<file path="src/rtl/rr_merge_pkg.sv">
// Shared types and constants for the 4-way round-robin merge.
// Holds requester count, source id type and a rotation helper.
package rr_merge_pkg;

  localparam int NREQ = 4;

  typedef logic [1:0] src_id_t;

  // Requester index k positions after base, modulo 4.
  function automatic src_id_t rot(
    input src_id_t base,
    input src_id_t k
  );
    return base + k;
  endfunction

endpackage

</file>
<file path="src/rtl/rr_merge4_arb4.sv">
// Round-robin arbiter: priority ptr, ptr+1, ptr+2, ptr+3.
// Ports: req in, en (transfer taken), one-hot grant, grant_idx.
module rr_arb4
  import rr_merge_pkg::*;
(
  input  logic            clk,
  input  logic            reset,
  input  logic [NREQ-1:0] req,
  input  logic            en,
  output logic [NREQ-1:0] grant,
  output src_id_t         grant_idx
);
  src_id_t ptr_q;
  src_id_t ptr_d;
  src_id_t idx;

  // Scan lowest priority first so the highest
  // priority requester is the last to win.
  always_comb begin
    grant     = '0;
    grant_idx = ptr_q;
    idx       = ptr_q;
    for (int k = NREQ - 1; k >= 0; k--) begin
      idx = rot(ptr_q, src_id_t'(k));
      if (req[idx]) begin
        grant      = '0;
        grant[idx] = 1'b1;
        grant_idx  = idx;
      end
    end
    ptr_d = en ? grant_idx + 2'd1 : ptr_q;
  end

  always_ff @(posedge clk) begin
    if (reset) ptr_q <= '0;
    else       ptr_q <= ptr_d;
  end
endmodule

</file>
<file path="src/rtl/rr_merge4_mux4.sv">
// Library 4-input mux, width p_nbits.
// Ports: in0..in3 data, sel index, out selected data.
module mux4 #(
  parameter int p_nbits = 32
) (
  input  logic [p_nbits-1:0] in0,
  input  logic [p_nbits-1:0] in1,
  input  logic [p_nbits-1:0] in2,
  input  logic [p_nbits-1:0] in3,
  input  logic [1:0]         sel,
  output logic [p_nbits-1:0] out
);
  always_comb begin
    unique case (sel)
      2'd0:    out = in0;
      2'd1:    out = in1;
      2'd2:    out = in2;
      default: out = in3;
    endcase
  end
endmodule

</file>
<file path="src/rtl/rr_merge4.sv">
// 4-to-1 round-robin merge with a one-entry output register.
// Ports: clk, reset, in_val/in_rdy/in*_msg, out_val/out_rdy/out_msg/out_src.
module rr_merge4
  import rr_merge_pkg::*;
#(
  parameter int p_nbits = 32
) (
  input  logic               clk,
  input  logic               reset,
  input  logic [3:0]         in_val,
  output logic [3:0]         in_rdy,
  input  logic [p_nbits-1:0] in0_msg,
  input  logic [p_nbits-1:0] in1_msg,
  input  logic [p_nbits-1:0] in2_msg,
  input  logic [p_nbits-1:0] in3_msg,
  output logic               out_val,
  input  logic               out_rdy,
  output logic [p_nbits-1:0] out_msg,
  output logic [1:0]         out_src
);
  logic [NREQ-1:0]    grant;
  src_id_t            grant_idx;
  logic [p_nbits-1:0] sel_msg;
  logic               can_acc;
  logic               xfer;
  logic               deq;

  logic               full_q, full_d;
  logic [p_nbits-1:0] msg_q, msg_d;
  src_id_t            src_q, src_d;

  rr_arb4 u_arb (
    .clk       (clk),
    .reset     (reset),
    .req       (in_val),
    .en        (xfer),
    .grant     (grant),
    .grant_idx (grant_idx)
  );

  mux4 #(.p_nbits(p_nbits)) u_mux (
    .in0 (in0_msg),
    .in1 (in1_msg),
    .in2 (in2_msg),
    .in3 (in3_msg),
    .sel (grant_idx),
    .out (sel_msg)
  );

  // Register can take a new entry if empty
  // or if it is being drained this cycle.
  assign can_acc = !full_q || out_rdy;
  assign in_rdy  = reset ? '0
                 : grant & {NREQ{can_acc}};
  assign xfer    = |in_rdy;
  assign deq     = full_q && out_rdy;

  always_comb begin
    full_d = full_q;
    msg_d  = msg_q;
    src_d  = src_q;
    if (xfer) begin
      full_d = 1'b1;
      msg_d  = sel_msg;
      src_d  = grant_idx;
    end else if (deq) begin
      full_d = 1'b0;
    end
  end

  always_ff @(posedge clk) begin
    if (reset) begin
      full_q <= 1'b0;
      msg_q  <= '0;
      src_q  <= '0;
    end else begin
      full_q <= full_d;
      msg_q  <= msg_d;
      src_q  <= src_d;
    end
  end

  assign out_val = full_q;
  assign out_msg = msg_q;
  assign out_src = src_q;
endmodule

</file>
<file path="config.mk">
export PLATFORM = ihp-sg13g2
export DESIGN_NAME = rr_merge4
export DESIGN_NICKNAME = d
export VERILOG_FILES = /design/src/rtl/rr_merge_pkg.sv /design/src/rtl/rr_merge4_arb4.sv /design/src/rtl/rr_merge4_mux4.sv /design/src/rtl/rr_merge4.sv
export SDC_FILE = /design/constraint.sdc
export NUM_CORES = 1
export LEC_CHECK = 0
export ABC_AREA = 0
export BUFFER_PORTS_ARGS = -buffer_cell sg13g2_buf_2
export CORE_ASPECT_RATIO = 0.75
export CORE_UTILIZATION = 29
export DETAILED_ROUTE_END_ITERATION = 12
export PLACE_DENSITY_LB_ADDON = 0.2
export SLEW_MARGIN = 10
export SYNTH_ARGS = -nofsm -noshare
export SYNTH_HDL_FRONTEND = slang
export SYNTH_HIERARCHICAL = 1
export SYNTH_SLANG_ARGS = --single-unit
</file>
<file path="constraint.sdc">
create_clock -name clk -period 3.5 [get_ports clk]
set_input_delay 0.7 -clock clk [delete_from_list [all_inputs] [get_ports clk]]
set_output_delay 0.7 -clock clk [all_outputs]
set_load 0.005 [all_outputs]
</file>
==> summary.md, run 1 <==
| Metric | Value |
|---|---|
| Outcome | `complete, no violations` |
| Die W | `189 um` |
| Area Overhead vs Synth | `32.6%` |
| Worst Setup SP | `in_val[2]` |
| CP Capture Type | `flip-flop` |
| Final TNS setup | `0 ns` |
| Postcts setup bufs | `0` |
| Max rail drop VDD | `1.11 mV` |
| Initial antenna violation count | `0` |
| Maximum capacitance violations | `0` |
| Placed Instances | `441` |
| Vias per cell | `5.16` |
| CP Data Required Time | `3.56 ns` |
| Type of origin of the critical path | `input pin` |
| WHS Path Cells | `2` |
| Die area | `0.0285 mm2` |
| Largest net degree at the start of global routing | `9` |
| Vias in the first global route | `2825` |
| Nets | `587` |
| Syn. warnings | `5` |
| Leak | `697 nW` |
| GR Overflow Total | `0` |
| Ant diodes | `0` |
| Clock power frac | `0.218` |
| RSZ-0062 raised after global routing | `no` |
| Reg2Reg Setup Slack | `1.45 ns` |
| Switching share of power | `0.202` |
| Critical path peak fanout | `8` |
| Slew Limit Headroom | `0.851` |
| Fmax | `0.442 GHz` |
| Final setup violation count | `0` |
| Period Utilization, post-route | `0.646` |
| Drc violations | `0` |
| Sequential area share after synthesis | `0.351` |
| Hold Path Class | `flip-flop to flip-flop` |
| Total Routing Usage GR | `0.0633` |
| Post-route minimum period | `2.26 ns` |
| Hold buffers post-CTS | `0` |
| Antenna viol nets, final | `0` |
| Initial Util | `0.297` |
| Crit Path Category | `input pin to flip-flop` |
| Reg2reg end | `out_msg[4]$_SDFFE_PP0P_` |
| Unique masters post-synth | `28` |
| Mapped Area | `0.00517 mm2` |
| Root buf cell | `buf_8` |
| Reg power frac | `0.491` |
| Mean area per synthesized cell | `22.6 um2` |
| Tap cell count | `0` |
| Syn Inst Count | `229` |
| Fill count | `1131` |
| HPWL Detailed | `11.3 mm` |
| WL per Instance | `29.2 um` |
| Hold Fails Final Rpt | `0` |
| Num CTS Buffers | `9` |
| Drt total wl | `13.2 mm` |
| Worst r2r src | `u_arb/ptr_q[1]$_SDFFE_PP0P_` |
| Max clock buf depth | `2` |
| Cell Count, Final, Fillers Out | `453` |
| Core Box Area | `0.0174 mm2` |
| Placer Congestion | `0.614` |
| Share of layout cells above drive strength 1 | `0.428` |
| Commonest cells after routing, fill and taps aside | `175 x buf_2, 37 x dfrbpq_1, 37 x tiehi` |
| Int Pwr | `0.00113 W` |
| Vias | `2337` |
| Cts repair resizes | `0` |
| Initial detailed-routing violation count | `66` |
| Drt pass-1 iters | `4` |
| Slew Viols, Final | `0` |
| Worst slew pin tran | `0.373 ns` |
| Later-pin clock latency in the skew report | `0.17 ns` |
| Power Density | `207 mW/mm2` |
| Endpoint, Worst Hold | `out_val$_SDFFE_PP0P_` |
| Global-route wire length before repair | `19.7 mm` |
| TritonCTS sink count | `37` |
| Logic pwr share | `0.291` |
| Site row count | `30` |
| R2R cell count | `10` |
| Skew final | `0.00248 ns` |
| I/O pin count | `174` |
| Data arrival, critical path | `2.32 ns` |
| Port-buffer cells | `173` |
| Synth Register Bits | `37` |
| # H-tree levels | `3` |
| Clk pin slew, worst setup/hold paths | `0.03 ns` |
| HP Start | `out_val$_SDFFE_PP0P_` |
| Max-fanout violation count | `0` |
| Chip height | `151 um` |
| Most common cell after layout, fill and taps aside | `buf_2` |
| CTS tree | `built` |
| Switch Pwr | `0.000287 W` |
## power groups by stage
| stage | Clock, W | Sequential (W) | Combinational, W |
|---|---|---|---|
| 6_report | 0.000309 | 0.000695 | 0.000412 |
| 5_1_grt | 0.000337 | 0.000703 | 0.000450 |
| 4_1_cts | 0.000318 | 0.000697 | 0.000419 |
| 3_5_place_dp | 0 | 0.000701 | 0.000417 |
| 3_3_place_gp | 0 | 0.000700 | 0.000416 |
| 2_1_floorplan | 0 | 0.000697 | 0.000311 |
## sequential cells by signal (all words and copies together) (netlist names)
signal and count:
out_msg 32, out_val 1, out_src 2, u_arb/ptr_q 2
## kinds of logic (layout without fill, tap and decap cells)
family	count (synthesis)	in the layout	share of synthesized area
muxes	66	66	0.357
DFF	37	37	0.351
other	2	37	0.00281
buffers and inverters	27	216	0.113
and+or+nand+nor	74	74	0.133
AOI/OAI and AO/OA	23	23	0.0425
## stage by stage
step | area (um2) | power, W | util | setup slack (ns) | hold slack, ns
4_1_cts | 6850 | 0.00143 | 0.393 | 1.24 | 0.314
3_5_place_dp | 6620 | 0.00112 | 0.380 | 1.06 | 0.305
2_1_floorplan | 5420 | 0.00101 | - | 1.63 | 0.295
6_report | 6850 | 0.00142 | 0.393 | 1.24 | 0.313
3_3_place_gp | 6620 | 0.00112 | 0.380 | 1.08 | 0.307
5_1_grt | 6850 | 0.00149 | 0.393 | 1.07 | 0.355
## worst max-delay path by stage
stage                               end  slack (ns)  cells past startpoint
2_1_floorplan                 in_rdy[2]        1.63                      6
3_3_place_gp   out_msg[10]$_SDFFE_PP0P_        1.08                     11
3_5_place_dp    out_msg[4]$_SDFFE_PP0P_        1.06                     10
4_1_cts         out_msg[8]$_SDFFE_PP0P_        1.24                     11
5_1_grt         out_msg[8]$_SDFFE_PP0P_        1.07                     11
6_report        out_msg[4]$_SDFFE_PP0P_        1.24                     10
## final cells by class
class	instances	area (um2)	share of cell area
Clock inverter	3	16.3	0.00238
Timing Repair Buffer	198	1750	0.256
Tie cell	37	269	0.0392
Sequential cell	37	1810	0.265
Multi-Input combinational cell	163	2750	0.402
Inverter	6	32.7	0.00477
Clock buffer	9	212	0.0310
## Yosys cell counts, drive strengths merged
master / instances / area (um2)
o21ai: 12 / 109
nor2: 7 / 54.4
mux4: 32 / 1220
and2: 6 / 54.4
mux2: 34 / 626
and3: 1 / 12.7
a21o: 3 / 38.1
tiehi: 2 / 14.5
nand3b: 1 / 12.7
a21oi: 8 / 72.6
nor2b: 38 / 352
nor3: 7 / 70.8
nand2b: 6 / 59.9
or4: 1 / 14.5
inv: 6 / 32.7
buf: 21 / 552
nand2: 5 / 36.3
dfrbpq: 37 / 1810
nor4: 2 / 21.8
## worst max-delay path, cell delays in order
cell and delay, ns:
buf_2 0.07, buf_1 0.16, nand2b_1 0.13, nand2b_1 0.06, a21oi_1 0.06, inv_1 0.22, buf_2 0.24, buf_2 0.26
mux4_1 0.29, mux2_1 0.11
## layer usage
layer   routed length, um  share of wire  GRT usage  vias to the layer above
Metal5                  0              0          0                        -
Metal3               7190           0.54      0.122                       19
Metal1                  -              -          -                     1311
Metal2               6000           0.45      0.131                     1007
Metal4                 56         0.0042          0                        0
Power figures use the tool's default switching activity.
==> run 2: changes to the inputs <==
- clock period: 3.5 -> 2.35 ns (I/O delays scaled with it)
==> run 2 against run 1 <==
Effect of this change:
- worst hold slack better by 0.0047 ns
- sequential cell count did not move
- setup slack got worse by 0.70 ns
- combinational power up 51%
- largest power group unchanged
==> summary.md, run 2 (synthesized netlist as in run 1, its figures left out) <==
| Metric | Value |
|---|---|
| Antenna viol nets, final | `0 (unchanged)` |
| Site row count | `30 (unchanged)` |
| WL Metal4 | `61 um (was 56 um)` |
| Critical path peak fanout | `8 (unchanged)` |
| Port-buffer cells | `173 (unchanged)` |
| WHS Path Cells | `2 (unchanged)` |
| Final setup violation count | `0 (unchanged)` |
| Largest register FFs | `32 (unchanged)` |
| Vias | `2368 (was 2337)` |
| Type of origin of the critical path | `input pin (unchanged)` |
| Hold Path Class | `flip-flop to flip-flop (unchanged)` |
| Placed Instances | `441 (unchanged)` |
| Postcts setup bufs | `0 (unchanged)` |
| Root buf cell | `buf_8 (unchanged)` |
| Max rail drop VDD | `3.16 mV (was 1.11 mV)` |
| WL per Instance | `29.6 um (was 29.2 um)` |
| CP Data Required Time | `2.40 ns (was 3.56 ns)` |
| Reg2Reg Setup Slack | `0.56 ns (was 1.45 ns)` |
| Num CTS Buffers | `9 (unchanged)` |
| # H-tree levels | `3 (unchanged)` |
| Final Total Pwr | `0.00212 W (was 0.00142 W)` |
| HP Start | `out_val$_SDFFE_PP0P_ (unchanged)` |
| Largest net degree at the start of global routing | `9 (unchanged)` |
| Area of the multi-input gates | `0.00275 mm2 (unchanged)` |
| Wire length on Metal2 | `6.13 mm (was 6.00 mm)` |
| Hold Fails Final Rpt | `0 (unchanged)` |
| Area Overhead vs Synth | `33.1% (was 32.6%)` |
| RSZ-0062 raised after global routing | `no (unchanged)` |
| Commonest cells after routing, fill and taps aside | `180 x buf_2, 37 x dfrbpq_1, 37 x tiehi (was 175 x buf_2, 37 x dfrbpq_1, 37 x tiehi)` |
| Drt pass-1 iters | `4 (unchanged)` |
| Period Utilization, post-route | `0.770` |
| TritonCTS sink count | `37 (unchanged)` |
| Tap cell count | `0 (unchanged)` |
| Cts repair resizes | `0 (unchanged)` |
| Most common cell after layout, fill and taps aside | `buf_2 (unchanged)` |
| Die W | `189 um (unchanged)` |
| HPWL Detailed | `11.6 mm (was 11.3 mm)` |
| Vias in the first global route | `2686 (was 2825)` |
| Slew Limit Headroom | `0.868 (was 0.851)` |
| Worst r2r src | `u_arb/ptr_q[1]$_SDFFE_PP0P_ (unchanged)` |
| Final TNS setup | `0 ns (unchanged)` |
| Leak | `700 nW (was 697 nW)` |
| Drt total wl | `13.4 mm (was 13.2 mm)` |
| Initial antenna violation count | `0 (unchanged)` |
| CP Capture Type | `flip-flop (unchanged)` |
| I/O pin count | `174 (unchanged)` |
| Die area | `0.0285 mm2 (unchanged)` |
| Slew Viols, Final | `0 (unchanged)` |
| Fill count | `1111 (was 1131)` |
| Metal3 wire len | `7.22 mm (was 7.19 mm)` |
| FF+latch area | `0.00181 mm2 (unchanged)` |
| Fmax | `0.552 GHz` |
| Hold buffers post-CTS | `0 (unchanged)` |
| Core Box Area | `0.0174 mm2 (unchanged)` |
| Clk pin slew, worst setup/hold paths | `0.03 ns (about the same)` |
| Vias per cell | `5.23 (was 5.16)` |
| Chip height | `151 um (unchanged)` |
| Cell Count, Final, Fillers Out | `453 (unchanged)` |
| Total Routing Usage GR | `0.0624 (was 0.0633)` |
| Worst Setup SP | `in_val[3] (was in_val[2])` |
| Initial detailed-routing violation count | `63 (was 66)` |
| Skew final | `0.00209 ns (was 0.00248 ns)` |
| Crit Path Category | `input pin to flip-flop (unchanged)` |
| Maximum capacitance violations | `0 (unchanged)` |
| Later-pin clock latency in the skew report | `0.17 ns (about the same)` |
| Worst slew pin tran | `0.330 ns (was 0.373 ns)` |
| Global-route wire length before repair | `19.4 mm (was 19.7 mm)` |
| Share of layout cells above drive strength 1 | `0.442 (was 0.428)` |
| R2R cell count | `9 (was 10)` |
| Ant diodes | `0 (unchanged)` |
| Data arrival, critical path | `1.86 ns (was 2.32 ns)` |
| Placer Congestion | `0.606 (was 0.614)` |
| Power Density | `308 mW/mm2 (was 207 mW/mm2)` |
| Hold Slack | `0.317 ns (was 0.313 ns)` |
| Outcome | `complete, no violations (unchanged)` |
| Drc violations | `0 (unchanged)` |
| CTS tree | `built (unchanged)` |
| Post-route minimum period | `1.81 ns` |
| GR Overflow Total | `0 (unchanged)` |
| Max clock buf depth | `2 (unchanged)` |
| Max-fanout violation count | `0 (unchanged)` |
| Nets | `587 (unchanged)` |
| Initial Util | `0.297 (unchanged)` |
==> run 2: cell count changes in the layout (fill, tap and decap cells not counted) <==
| cell | previous run | this run |
|---|---|---|
| buf_1 | 23 | 17 |
| buf_2 | 175 | 180 |
| buf_8 | 9 | 10 |
==> run 2: worst paths after layout <==
kind	to
max	out_msg[26]$_SDFFE_PP0P_
min	out_val$_SDFFE_PP0P_
max reg2reg	out_msg[19]$_SDFFE_PP0P_
min reg2reg	out_val$_SDFFE_PP0P_
==> run 2: area by class of cell <==
class / count / share of cell area
flip-flops and latches: 37 / 0.264
repair buffers: 198 / 0.259
tie cells: 37 / 0.0391
clock buffers: 9 / 0.0309
clock inverters: 3 / 0.00237
inverters: 6 / 0.00475
multi-input cells: 163 / 0.401
==> run 2: metrics by stage <==
step | setup slack [ns] | utilization | instance area (um2)
after CTS | 0.529 | 0.395 | 6880
final | 0.540 | 0.395 | 6880
after floorplan | 0.727 | - | 5420
after global placement | 0.386 | 0.382 | 6650
after global routing | 0.394 | 0.395 | 6880
after detailed placement | 0.344 | 0.382 | 6650
==> run 2: worst max-delay path, stage by stage <==
cell and delay, ns:
buf_2 0.07, buf_1 0.17, nand2b_1 0.11, and3_1 0.12, o21ai_1 0.08, inv_1 0.23, buf_1 0.28, mux4_1 0.20
mux2_2 0.13
==> run 2: routing by layer <==
layer | vias up | GRT usage | part of all wire
Metal2 | 1036 | 0.131 | 0.46
Metal1 | 1310 | - | -
Metal3 | 22 | 0.119 | 0.54
Metal4 | 0 | 0 | 0.0045
Metal5 | - | 0 | 0
==> run 2: where the power goes <==
part	internal (W)	switching, W
Combinational	0.000400	0.000222
Clock	0.000285	0.000176
Sequential	0.00100	0.0000346
==> run 3: changes to the inputs <==
- clock period: 2.35 -> 1.8 ns (I/O delays scaled with it)
==> run 3 against run 2 <==
Effect of this change:
- die area is the same
- cell count grew 0.66%
- worst hold slack gained 0.00082 ns
- via count grew 1.8%
- setup slack lost 0.36 ns
- design area grew 1.4%
- combinational power grew 34%
==> summary.md, run 3 (synthesized netlist as in run 1, its figures left out) <==
| Metric | Value |
|---|---|
| Outcome | `complete, no violations (unchanged)` |
| Core Util, Final | `0.400 (was 0.395)` |
| Most common cell after layout, fill and taps aside | `buf_2 (unchanged)` |
| Global-route wire length before repair | `19.2 mm (was 19.4 mm)` |
| Drt pass-1 iters | `4 (unchanged)` |
| Commonest cells after routing, fill and taps aside | `179 x buf_2, 37 x dfrbpq_1, 37 x tiehi (was 180 x buf_2, 37 x dfrbpq_1, 37 x tiehi)` |
| Endpoint, Worst Hold | `out_val$_SDFFE_PP0P_ (unchanged)` |
| Total Routing Usage GR | `0.0616 (was 0.0624)` |
| Die W | `189 um (unchanged)` |
| WL per Instance | `29.1 um (was 29.6 um)` |
| WL Metal4 | `134 um (was 61 um)` |
| Fill count | `1097 (was 1111)` |
| Wire length on Metal2 | `5.85 mm (was 6.13 mm)` |
| Ant diodes | `0 (unchanged)` |
| Vias per cell | `5.29 (was 5.23)` |
| Initial Util | `0.297 (unchanged)` |
| Area of the multi-input gates | `0.00275 mm2 (unchanged)` |
| Site row count | `30 (unchanged)` |
| GR Overflow Total | `0 (unchanged)` |
| Fmax | `0.615 GHz` |
| Core Box Area | `0.0174 mm2 (unchanged)` |
| Crit Path Category | `flip-flop to flip-flop (was input pin to flip-flop)` |
| HP Start | `out_val$_SDFFE_PP0P_ (unchanged)` |
| Die area | `0.0285 mm2 (unchanged)` |
| Max-fanout violation count | `0 (unchanged)` |
| Later-pin clock latency in the skew report | `0.17 ns (about the same)` |
| Hold buffers post-CTS | `0 (unchanged)` |
| Reg2Reg Setup Slack | `0.17 ns (was 0.56 ns)` |
| Final Total Pwr | `0.00278 W (was 0.00212 W)` |
| WHS Path Cells | `2 (unchanged)` |
| Hold Slack | `0.318 ns (was 0.317 ns)` |
| HPWL Detailed | `11.3 mm (was 11.6 mm)` |
| Largest net degree at the start of global routing | `9 (unchanged)` |
| Postcts setup bufs | `0 (unchanged)` |
| Vias | `2410 (was 2368)` |
| Placer Congestion | `0.609 (was 0.606)` |
| # H-tree levels | `3 (unchanged)` |
| I/O pin count | `174 (unchanged)` |
| R2R cell count | `9 (unchanged)` |
| Max rail drop VDD | `2.97 mV (was 3.16 mV)` |
| Port-buffer cells | `173 (unchanged)` |
| Metal3 wire len | `7.29 mm (was 7.22 mm)` |
| Num CTS Buffers | `9 (unchanged)` |
| Vias in the first global route | `2813 (was 2686)` |
| Final setup violation count | `0 (unchanged)` |
| Max clock buf depth | `2 (unchanged)` |
| Slew Limit Headroom | `0.892 (was 0.868)` |
| Skew final | `0.00173 ns (was 0.00209 ns)` |
| CP Data Required Time | `1.85 ns (was 2.40 ns)` |
| Placed Instances | `444 (was 441)` |
| Root buf cell | `buf_8 (unchanged)` |
| Reg2reg end | `out_msg[13]$_SDFFE_PP0P_ (was out_msg[19]$_SDFFE_PP0P_)` |
| Post-route minimum period | `1.63 ns` |
| Clk pin slew, worst setup/hold paths | `0.03 ns (about the same)` |
| Drt total wl | `13.3 mm (was 13.4 mm)` |
| Type of origin of the critical path | `flip-flop (was input pin)` |
| Period Utilization, post-route | `0.903` |
| Nets | `590 (was 587)` |
| Slew Viols, Final | `0 (unchanged)` |
| Final TNS setup | `0 ns (unchanged)` |
| Antenna viol nets, final | `0 (unchanged)` |
| Tap cell count | `0 (unchanged)` |
| Worst slew pin tran | `0.270 ns (was 0.330 ns)` |
| Share of layout cells above drive strength 1 | `0.452 (was 0.442)` |
| Initial antenna violation count | `0 (unchanged)` |
| CP Capture Type | `flip-flop (unchanged)` |
| Initial detailed-routing violation count | `71 (was 63)` |
| Power Density | `398 mW/mm2 (was 308 mW/mm2)` |
| Chip height | `151 um (unchanged)` |
| Hold Fails Final Rpt | `0 (unchanged)` |
| Critical path peak fanout | `8 (unchanged)` |
| RSZ-0062 raised after global routing | `no (unchanged)` |
| FF+latch area | `0.00181 mm2 (unchanged)` |
| Maximum capacitance violations | `0 (unchanged)` |
| Drc violations | `0 (unchanged)` |
| Area Overhead vs Synth | `35.0% (was 33.1%)` |
| Worst r2r src | `u_arb/ptr_q[1]$_SDFFE_PP0P_ (unchanged)` |
| Cell Count, Final, Fillers Out | `456 (was 453)` |
| Leak | `697 nW (was 700 nW)` |
| CTS tree | `built (unchanged)` |
| Largest register FFs | `32 (unchanged)` |
| Cts repair resizes | `0 (unchanged)` |
| Data arrival, critical path | `1.68 ns (was 1.86 ns)` |
| Hold Path Class | `flip-flop to flip-flop (unchanged)` |
| TritonCTS sink count | `37 (unchanged)` |
[run 3: changes by cell type in the layout (fill, tap and decap cells not counted)]
cell / before / now
buf_1: 17 / 14
buf_2: 180 / 179
buf_8: 10 / 13
buf_4: 0 / 4
[run 3: final cells by class]
class | instances | area share
Clock buffer | 9 | 0.0304
Timing Repair Buffer | 201 | 0.269
Sequential cell | 37 | 0.260
Clock inverter | 3 | 0.00234
Inverter | 6 | 0.00468
Multi-Input combinational cell | 163 | 0.395
Tie cell | 37 | 0.0385
[run 3: critical path: stages (launching register included)]
cell	delay [ns]
dfrbpq_1	0.27
buf_1	0.18
nor3_1	0.09
nor4_1	0.14
a21oi_1	0.08
inv_1	0.08
buf_8	0.11
buf_2	0.17
mux4_1	0.28
mux2_1	0.12
[run 3: worst max path at each step]
stage / start / end / cells past startpoint
after floorplan: in_val[3] / u_arb/ptr_q[1]$_SDFFE_PP0P_ / 13
after global placement: in_val[2] / out_msg[4]$_SDFFE_PP0P_ / 9
after detailed placement: in_val[2] / out_msg[4]$_SDFFE_PP0P_ / 9
after CTS: u_arb/ptr_q[1]$_SDFFE_PP0P_ / out_msg[13]$_SDFFE_PP0P_ / 9
after global routing: u_arb/ptr_q[1]$_SDFFE_PP0P_ / out_msg[13]$_SDFFE_PP0P_ / 9
final: u_arb/ptr_q[1]$_SDFFE_PP0P_ / out_msg[13]$_SDFFE_PP0P_ / 9
[run 3: layer usage]
layer / global-route usage / part of all wire / vias to the layer above
Metal4: 0.00148 / 0.010 / 0
Metal3: 0.120 / 0.55 / 22
Metal2: 0.124 / 0.44 / 1074
Metal1: - / - / 1314
Metal5: 0 / 0 / -
[run 3: stage by stage]
stage	area [um2]	worst slack [ns]
after floorplan	5420	0.287
after global placement	6750	0.0581
after detailed placement	6750	0.0402
after CTS	6970	0.162
after global routing	6970	0.0110
final	6970	0.175
[run 3: report_power, final]
group	switching, W	internal, W	total (W)
registers	0.0000464	0.00131	0.00135
logic	0.000292	0.000543	0.000835
clock network	0.000219	0.000371	0.000591
total	0.000558	0.00222	0.00278
